[src/rtl/gf_pkg.sv]
// Shared GF(2^7) definitions for the inversion datapath and its checker.
// Holds the field degree, reduction polynomial, checker FSM state encoding
// and a few precomputed field constants.
package gf_pkg;

  localparam int unsigned M = 7;
  // f(x) = x^7 + x^5 + x^4 + x^3 + x^2 + x + 1, including the x^M term
  localparam logic [M:0] F_POLY = 8'b10111111;

  // x^-1 mod f: (f(x) + 1) / x
  localparam logic [M-1:0] X_INV = 7'b1011111;
  // x^7 mod f: the low M bits of f(x)
  localparam logic [M-1:0] X_M = 7'b0111111;

  typedef enum logic [1:0] {
    StIdle = 2'd0,
    StMult = 2'd1,
    StDone = 2'd2
  } state_e;

endpackage

[src/rtl/gf_mul_step.sv]
// One MSB-first step of a bit-serial GF(2^M) multiply.
//   i_acc : running partial product
//   i_a   : multiplicand
//   i_bit : current multiplier bit
//   o_acc : (i_acc * x mod f) ^ (i_bit ? i_a : 0)
// Purely combinational so a parallel multiplier can chain M copies.
module gf_mul_step #(
  parameter int unsigned      M      = gf_pkg::M,
  parameter logic [M:0]       F_POLY = gf_pkg::F_POLY
) (
  input  logic [M-1:0] i_acc,
  input  logic [M-1:0] i_a,
  input  logic         i_bit,
  output logic [M-1:0] o_acc
);

  logic [M:0]   w_shift;
  logic [M-1:0] w_red;

  always_comb begin
    w_shift = {i_acc, 1'b0};
    // An x^M term that falls out of the top is folded back via f(x)
    w_red   = w_shift[M] ? (w_shift[M-1:0] ^ F_POLY[M-1:0]) : w_shift[M-1:0];
    o_acc   = i_bit ? (w_red ^ i_a) : w_red;
  end

endmodule

[config.mk]
export PLATFORM = asap7
export DESIGN_NAME = gf_mul_step
export DESIGN_NICKNAME = d
export VERILOG_FILES = /design/src/rtl/gf_pkg.sv /design/src/rtl/gf_mul_step.sv
export SDC_FILE = /design/constraint.sdc
export NUM_CORES = 1
export LEC_CHECK = 0
export ABC_CLOCK_PERIOD_IN_PS = 161
export BUFFER_PORTS_ARGS = -buffer_cell BUFx2_ASAP7_75t_R
export CORE_AREA = 1 1 5.1 5.3
export CORNER = TC
export DETAILED_ROUTE_END_ITERATION = 10
export DIE_AREA = 0 0 6.1 6.3
export PLACE_DENSITY = 0.48
export SLEW_MARGIN = 0
export SYNTH_ARGS = -nofsm -noshare
export SYNTH_HDL_FRONTEND = slang
export SYNTH_SLANG_ARGS = --single-unit
[constraint.sdc]
# times in ps, capacitances in fF
create_clock -name vclk -period 161
set_clock_uncertainty 20 [all_clocks]
set_input_delay 48.3 -clock vclk [all_inputs]
set_output_delay 48.3 -clock vclk [all_outputs]
set_load 1 [all_outputs]
==> impl_summary.txt, run 1 <==
----------------------------------------------------
[Detailed routing]
  DRC marker count from the first detailed-route iteration ... 5
  Post-route DRC ... 0
  Average wire per cell in the routed design ... between 0.8 and 0.9 um
  Total via count in the routed design ... 233
  Via-per-instance ratio ... approximately 3.3
  Number of search-and-repair iterations in the first detailed-routing pass ... 2
  Total Routed Length ... slightly above 60 um
  Number of nets with antenna violations after routing ... 0

[Die]
  Effective utilization at floorplan ... between 15 and 20%
  Cell row count ... 15
  Area of the die ... around 38 um^2
  Die X-Extent ... just over 6 um
  Overall die height ... ~6.3 um
  Total I/O pin count ... 22
  Core area ... roughly 16 um^2

[Power and ir drop]
  Pleak ... between 4 and 5 nW
  Portion of total power attributed to sequential cells ... 0%
  Part of the power in the clock network ... 0%
  Internal ... roughly 0.029 mW
  Sw Pwr ... ~0.014 mW
  Power density over cell area ... 7250 nW/um^2
  Fraction of power spent switching nets ... 32.9%
  Fraction of power consumed by combinational cells ... 100.0%
  VDD IR max ... around 1.4 mV

[GRT]
  Most utilized layer in the global route result ... M3
  Global routing M4 resource utilization ... less than 1%
  Global-route track usage on M2 ... under 10%
  M3 Resource Use GR ... roughly 4%
  Sum of overflow across all layers after global routing ... 0
  Number of global-route vias before repair ... 293
  Largest net degree at the start of global routing ... 8
  Wire length of the first global-routing pass ... 109 um
  GRT Total Usage ... about 2.2%

[Run status]
  Violated checks ... negative setup slack
  Run status ... finished, violations left

[Min path]
  Worst hold path class ... in -> out

[Timing]
  Part of the cycle the worst path needs ... 123%
  Achievable Freq ... about 5.1 GHz
  Count of final setup violators ... 7
  Slew Limit Fails ... 0
  Transition time at the pin with the least slew margin ... 21.5 ps
  Setup slack after layout ... -36.4 ps
  Hold Vio Cnt, Final ... 0
  Total Neg Setup Slack ... -247 ps
  Hold_ws ... 127 ps
  Max-Slew Margin vs Limit ... 93.3%
  Setup repair after global routing missed its margin ... yes
  Minimum clock period after layout ... roughly 200 ps

[Job]
  Max-cap violations ... 0

[Setup path]
  Max Fanout on Critical Path ... 6
  Required @ worst endpoint ... about 90 ps
  Arrival time worst endpoint ... 129 ps
  Category of the worst setup path capture point ... output pin
  Critical path class ... in -> out
  Critical Path Source Type ... input pin

[Synth]
  Post-synth net total ... 35
  Most common library cells after synthesis ... XNOR2x1, AND2x2, NAND2x1, XNOR2x2, BUFx12f
  YS warnings ... 1
  Count of distinct cell types in the synthesized netlist ... 5
  Fraction of post-synthesis cell area in the top cell type by area ... 59.4%
  Leading area contributor after synthesis ... XNOR2x1
  Post-synthesis instance total ... 20
  Sequential cell area fraction in the yosys report ... 0%
  Post-synthesis instance area ... about 3 um^2
  Syn avg cell area ... ~0.15 um^2
  Most used standard cell by instance count after synthesis ... XNOR2x1
  Main area contributors after synthesis ... XNOR2x1, AND2x2, XNOR2x2

[Cells and area]
  Flip-flop and latch count ... 0
  Layout net count ... 58
  Share of final-layout standard cells stronger than drive strength 1 ... 75.6%
  Antenna Cells ... 0
  Relative area change from synthesis to final layout ... 102%
  Count of filler cells inserted in the layout ... between 90 and 100
  Register area ... 0 um^2
  Post-Route Utilization ... between 30% and 40%
  Clock buffer count ... 0

[Placement]
  Final weighted congestion in routability-driven placement ... around 0.46
  Setup slack at placement ... -62.1 ps
  Port bufs ... 22
  Half-perimeter wire length after detailed placement ... about 64 um

[Clock tree]
  Number of hold buffers added after cts ... 0

----------------------------------------------------
-- per-stage QoR --
stage               area [um^2]  std cells  power, mW
floorplan                  3.00         20     0.0211
global placement           5.22         71     0.0359
detailed placement         5.22         71     0.0360
CTS                        5.95         71     0.0438
global route               5.95         71     0.0452
finish                     5.95         71     0.0431
-- metal layers --
layer	up-vias	wire (um)	part of all wire [%]
M3	24	27	44
M2	105	10	16
M5	0	19	31
M1	85	-	-
M6	0	0	0
M7	-	0	0
M4	19	4	6.5
-- critical path, cell delays in order --
cell and delay, ps:
BUFx12f 15, XNOR2x1 24, XNOR2x1 23, BUFx3 18
-- cells in the final DEF (no fill, tap or decap) --
master   count
BUFx6f       2
XNOR2x2      2
BUFx2        8
AND2x2       5
XNOR2x1     10
NAND2x2      2
BUFx12f      2
BUFx3       10
-- final timing paths --
kind       end  slack, ps  depth (start not counted)      from
max   o_acc[4]        -36                          4  i_acc[6]
min   o_acc[6]        127                          3  i_acc[5]
-- kinds of logic (layout without fill, tap and decap cells) --
kind of cell	Yosys count	in the layout	share of synthesized area (%)
XOR/XNOR	12	12	70.3
AND/OR/NAND/NOR	7	7	20.8
buffers and inverters	1	22	8.91
-- area by class of cell --
class                           instances  area, um^2  share of cell area (%)
Multi-Input combinational cell         19        2.80                    47.1
Timing Repair Buffer                   22        2.27                    38.2
Tap cell                               30       0.875                    14.7
-- timing repair --
| action | CTS | global route |
|---|---|---|
| setup endpoints to repair | 7 | 7 |
| setup buffers | 0 | 0 |
| resized for setup | 25 | 0 |
| pin swaps | 11 | 5 |
-- power groups by stage --
stage / Sequential [mW] / Combinational (mW) / Clock [mW]
4_1_cts: 0 / 0.0438 / 0
6_report: 0 / 0.0431 / 0
5_1_grt: 0 / 0.0452 / 0
3_5_place_dp: 0 / 0.0360 / 0
3_3_place_gp: 0 / 0.0359 / 0
2_1_floorplan: 0 / 0.0211 / 0
(Power assumes the default switching activity.)
==> run 2: changes to the inputs <==
- PLACE_DENSITY: 0.48 -> unset
==> impl_summary.txt, run 2 (synthesized netlist as in run 1, its figures left out) <==
----------------------------------------------------
[Timing]
  Max-Slew Margin vs Limit ... 93.2% (about the same)
  Part of the cycle the worst path needs ... 123% (+0.33 points)
  Total Neg Setup Slack ... -251 ps (-3.81 ps)
  Transition time at the pin with the least slew margin ... 21.7 ps (+0.112 ps)
  Setup repair after global routing missed its margin ... yes
  Minimum clock period after layout ... 198 ps (+0.530 ps)
  Achievable Freq ... 5.05 GHz (-0.27%)
  Count of final setup violators ... 7 (unchanged)
  Slew Limit Fails ... 0 (unchanged)
  Hold Vio Cnt, Final ... 0 (unchanged)
  Setup slack after layout ... -36.9 ps (-0.530 ps)

[Setup path]
  Arrival time worst endpoint ... 130 ps (about the same)
  Critical path class ... in -> out
  Cell mode on critical path ... XNOR2x1
  Critical path buffers and inverters ... 2 (unchanged)
  Max Fanout on Critical Path ... 6 (unchanged)
  Required @ worst endpoint ... 93 ps (about the same)
  Cells traversed along the worst timing path ... BUFx12f -> XNOR2x1 -> XNOR2x1 -> BUFx3
  Category of the worst setup path capture point ... output pin
  Slowest cell on the critical path ... XNOR2x1
  Critical Path Source Type ... input pin
  Maximum single-stage delay on the critical path ... 24 ps (about the same)
  Top Family by Delay on Critical Path ... XOR/XNOR gates

[Placement]
  Final weighted congestion in routability-driven placement ... 0.468 (+2.2%)
  Half-perimeter wire length after detailed placement ... 59.8 um (-6.0%)
  Port bufs ... 22 (unchanged)
  Placed instance count ... 71 (unchanged)
  Placed cell areas ... 5.22 um^2 (unchanged)

[GRT]
  Largest net degree at the start of global routing ... 8 (unchanged)
  Wire length of the first global-routing pass ... 112 um (+2.8%)
  Number of global-route vias before repair ... 277 (-5.5%)
  Sum of overflow across all layers after global routing ... 0 (unchanged)
  GRT Total Usage ... 2.21% (about the same)

[Power and ir drop]
  Fraction of power consumed by combinational cells ... 100.0% (about the same)
  Power density over cell area ... 7240 nW/um^2 (-0.11%)
  VDD IR max ... 1.15 mV (-16%)
  Internal ... 0.0287 mW (-0.91%)
  Part of the power in the clock network ... 0% (unchanged)
  Fraction of power spent switching nets ... 33.1% (+0.21 points)
  Pleak ... 4.81 nW (-1.4%)
  Sw Pwr ... 0.0142 mW (about the same)
  Portion of total power attributed to sequential cells ... 0% (unchanged)
  Final total power ... 0.0429 mW (-0.60%)

[Run status]
  Run status ... finished, violations left
  Violated checks ... negative setup slack

[Cells and area]
  Antenna Cells ... 0 (unchanged)
  Flip-flop and latch count ... 0 (unchanged)
  Count of placed standard cells in the final layout, fillers left out ... 71 (unchanged)
  Post-Route Utilization ... 36.1% (-0.18 points)
  Share of final-layout standard cells stronger than drive strength 1 ... 75.6% (unchanged)
  Relative area change from synthesis to final layout ... 101%
  Layout net count ... 58 (unchanged)
  Area of all placed cells without fillers ... 5.92 um^2 (-0.49%)
  Register area ... 0 um^2 (unchanged)
  Most frequent cells in the layout ... XNOR2x1, BUFx3, BUFx2, AND2x2
  Clock buffer count ... 0 (unchanged)

[Detailed routing]
  Total Routed Length ... 63 um (+1.6%)
  Routed length on M3 ... 26 um (-3.7%)
  Average wire per cell in the routed design ... 0.887 um (+1.6%)
  DRC marker count from the first detailed-route iteration ... 0 (-5)
  Post-route DRC ... 0 (unchanged)
  Total via count in the routed design ... 235 (+0.86%)
  Number of nets with antenna violations after routing ... 0 (unchanged)
  Number of search-and-repair iterations in the first detailed-routing pass ... 1 (-1)
  Via-per-instance ratio ... 3.31 (+0.86%)
  Detailed-routing wirelength on M2 ... 18 um (+80%)
  Detail Route M4 WL ... 11 um (+180%)

[Clock tree]
  Number of setup buffers added after CTS ... 0 (unchanged)

[Die]
  Die X-Extent ... 6.10 um (unchanged)
  Overall die height ... 6.30 um (unchanged)
  Effective utilization at floorplan ... 18.0% (unchanged)
  Cell row count ... 15 (unchanged)
  Area of the die ... 38.4 um^2 (unchanged)
  Total I/O pin count ... 22 (unchanged)
  Core area ... 16.4 um^2 (unchanged)

[Job]
  Max-cap violations ... 0 (unchanged)

[Min path]
  Worst hold path class ... in -> out

----------------------------------------------------
[run 2: power by group through the flow]
stage	combinational, mW	sequential [mW]	clock [mW]
finish	0.0429	0	0
global route	0.0449	0	0
CTS	0.0434	0	0
detailed placement	0.0361	0	0
global placement	0.0359	0	0
floorplan	0.0211	0	0
[run 2: what timing repair did]
item | 4_1_cts | 5_1_grt
setup endpoints to repair | 7 | 7
resized for setup | 22 | 2
pin swaps | 8 | 3
hold buffers | 0 | 0
[run 2: layer usage]
layer | GRT usage, % | part of all wire (%) | vias to the layer above
M7 | 0 | 0 | -
M6 | 0 | 0 | 0
M5 | 1.09 | 9.5 | 0
M4 | 1.49 | 17 | 9
M3 | 4.23 | 41 | 22
M2 | 4.09 | 29 | 119
M1 | - | - | 85
[run 2: stage by stage]
| step | hold WS [ps] | setup slack [ps] |
|---|---|---|
| after floorplan | 96.3 | -17.1 |
| after global routing | 128 | -39.4 |
| after detailed placement | 128 | -63.3 |
| final | 127 | -36.9 |
| after global placement | 128 | -61.9 |
| after CTS | 127 | -37.2 |
[run 2: final cells by class]
type	instances	area, um^2
fillers	92	10.5
multi-input cells	19	2.80
well taps	30	0.875
repair buffers	22	2.25
[run 2: final timing paths]
check / end / depth (start not counted) / slack, ps / startpoint
worst max-delay path: o_acc[1] / 4 / -37 / i_acc[6]
worst min-delay path: o_acc[6] / 3 / 127 / i_acc[5]
==> run 3: changes to the inputs <==
- ABC_CLOCK_PERIOD_IN_PS: 161 -> 185
- clock period: 161 -> 185 ps (I/O delays scaled with it)
==> impl_summary.txt, run 3 (synthesized netlist as in run 1, its figures left out) <==
----------------------------------------------------
[Timing]
  Achievable Freq ... 4.72 GHz
  Minimum clock period after layout ... 212 ps
  Max-Slew Margin vs Limit ... 93.3% (about the same)
  Hold Vio Cnt, Final ... 0 (unchanged)
  Transition time at the pin with the least slew margin ... 21.6 ps (-0.103 ps)
  Setup repair after global routing missed its margin ... yes
  Count of final setup violators ... 7 (unchanged)
  Slew Limit Fails ... 0 (unchanged)
  Setup slack after layout ... -26.7 ps (+10.2 ps)
  Part of the cycle the worst path needs ... 114%

[Run status]
  Violated checks ... negative setup slack
  Run status ... finished, violations left

[Setup path]
  Cells traversed along the worst timing path ... BUFx12f -> XNOR2x1 -> XNOR2x1 -> BUFx3
  Top Family by Delay on Critical Path ... XOR/XNOR gates
  Critical path class ... in -> out
  Cell mode on critical path ... XNOR2x1
  Max Fanout on Critical Path ... 6 (unchanged)
  CP startpoint ... i_acc[6]
  Required @ worst endpoint ... 110 ps (+17 ps)
  Category of the worst setup path capture point ... output pin
  Arrival time worst endpoint ... 136 ps (+7 ps)
  Critical Path Source Type ... input pin
  Maximum single-stage delay on the critical path ... 24 ps (about the same)
  Critical path buffers and inverters ... 2 (unchanged)
  Slowest cell on the critical path ... XNOR2x1

[GRT]
  Wire length of the first global-routing pass ... 116 um (+3.6%)
  GRT Total Usage ... 2.33% (+0.12 points)
  Number of global-route vias before repair ... 292 (+5.4%)
  Sum of overflow across all layers after global routing ... 0 (unchanged)
  Largest net degree at the start of global routing ... 8 (unchanged)

[Cells and area]
  Relative area change from synthesis to final layout ... 101%
  Area of all placed cells without fillers ... 5.90 um^2 (-0.25%)
  Most frequent cells in the layout ... BUFx3, XNOR2x1, BUFx2, AND2x2
  Register area ... 0 um^2 (unchanged)
  Layout net count ... 58 (unchanged)
  Clock buffer count ... 0 (unchanged)
  Antenna Cells ... 0 (unchanged)
  Share of final-layout standard cells stronger than drive strength 1 ... 75.6% (unchanged)
  Flip-flop and latch count ... 0 (unchanged)
  Commonest non-fill, non-tap cell in the layout ... BUFx3

[Detailed routing]
  Average wire per cell in the routed design ... 0.930 um (+4.8%)
  Number of search-and-repair iterations in the first detailed-routing pass ... 1 (unchanged)
  Post-route DRC ... 0 (unchanged)
  Total via count in the routed design ... 225 (-4.3%)
  Number of nets with antenna violations after routing ... 0 (unchanged)
  DRC marker count from the first detailed-route iteration ... 0 (unchanged)
  Via-per-instance ratio ... 3.17 (-4.3%)
  Total Routed Length ... 66 um (+4.8%)

[Min path]
  Worst hold path class ... in -> out
  Worst Hold Endpoint ... o_acc[6]
  Min-delay src ... i_acc[5]
  Instance count along the most critical hold path ... 3 (unchanged)

[Die]
  Total I/O pin count ... 22 (unchanged)
  Die X-Extent ... 6.10 um (unchanged)
  Effective utilization at floorplan ... 18.0% (unchanged)
  Cell row count ... 15 (unchanged)
  Overall die height ... 6.30 um (unchanged)
  Core area ... 16.4 um^2 (unchanged)
  Area of the die ... 38.4 um^2 (unchanged)

[Power and ir drop]
  VDD IR max ... 0.896 mV (-22%)
  Portion of total power attributed to sequential cells ... 0% (unchanged)
  Power density over cell area ... 6300 nW/um^2 (-13%)
  Sw Pwr ... 0.0124 mW (-13%)
  Internal ... 0.0249 mW (-13%)
  Pleak ... 4.77 nW (-0.70%)
  Part of the power in the clock network ... 0% (unchanged)
  Fraction of power consumed by combinational cells ... 100.0% (about the same)
  Fraction of power spent switching nets ... 33.2% (+0.065 points)

[Clock tree]
  Number of hold buffers added after cts ... 0 (unchanged)

[Job]
  Max-cap violations ... 0 (unchanged)

[Placement]
  Final weighted congestion in routability-driven placement ... 0.485 (+3.8%)
  Port bufs ... 22 (unchanged)
  Placed cell areas ... 5.16 um^2 (-1.1%)
  Setup slack at placement ... -53.9 ps (+9.42 ps)

----------------------------------------------------
==> run 3: what timing repair did <==
action | in CTS | in global routing
pin swaps | 8 | 1
resized for setup | 22 | 3
setup buffers | 0 | 0
endpoints found under the setup margin | 7 | 7
==> run 3: layout make-up <==
| cell class | instances | area, um^2 |
|---|---|---|
| Multi-Input combinational cell | 19 | 2.80 |
| Tap cell | 30 | 0.875 |
| Fill cell | 94 | 10.5 |
| Timing Repair Buffer | 22 | 2.23 |
==> run 3: tightest hold or removal path: stages <==
cell and delay [ps]:
BUFx2 14, XNOR2x2 21, BUFx3 15
==> run 3: worst max path at each step <==
stage                          end  slack (ps)  depth (start not counted)
after floorplan           o_acc[1]          -8                          3
after global placement    o_acc[1]         -54                          4
after detailed placement  o_acc[2]         -54                          4
after CTS                 o_acc[2]         -28                          4
after global routing      o_acc[2]         -29                          4
final                     o_acc[4]         -27                          4
==> run 3: routing by layer <==
layer | vias to the layer above | GRT usage (%) | wire [um]
M7 | - | 0 | 0
M6 | 0 | 0 | 0
M5 | 0 | 0.979 | 6
M4 | 11 | 1.95 | 14
M3 | 26 | 4.31 | 27
M2 | 102 | 4.30 | 18
M1 | 86 | - | -
==> run 3: metrics by stage <==
step | instances | hold WS [ps] | power [mW] | setup TNS, ps | util [%]
after global placement | 71 | 143 | 0.0310 | -358 | 31.5
after global routing | 71 | 144 | 0.0390 | -198 | 36.0
after detailed placement | 71 | 144 | 0.0311 | -360 | 31.5
after floorplan | 20 | 111 | 0.0183 | -37.6 | -
after CTS | 71 | 142 | 0.0375 | -184 | 35.7
final | 71 | 141 | 0.0372 | -180 | 36.0
==> run 3: power groups by stage <==
stage | registers [mW] | clock network (mW) | logic [mW]
after floorplan | 0 | 0 | 0.0183
after global placement | 0 | 0 | 0.0310
after detailed placement | 0 | 0 | 0.0311
after CTS | 0 | 0 | 0.0375
after global routing | 0 | 0 | 0.0390
final | 0 | 0 | 0.0372
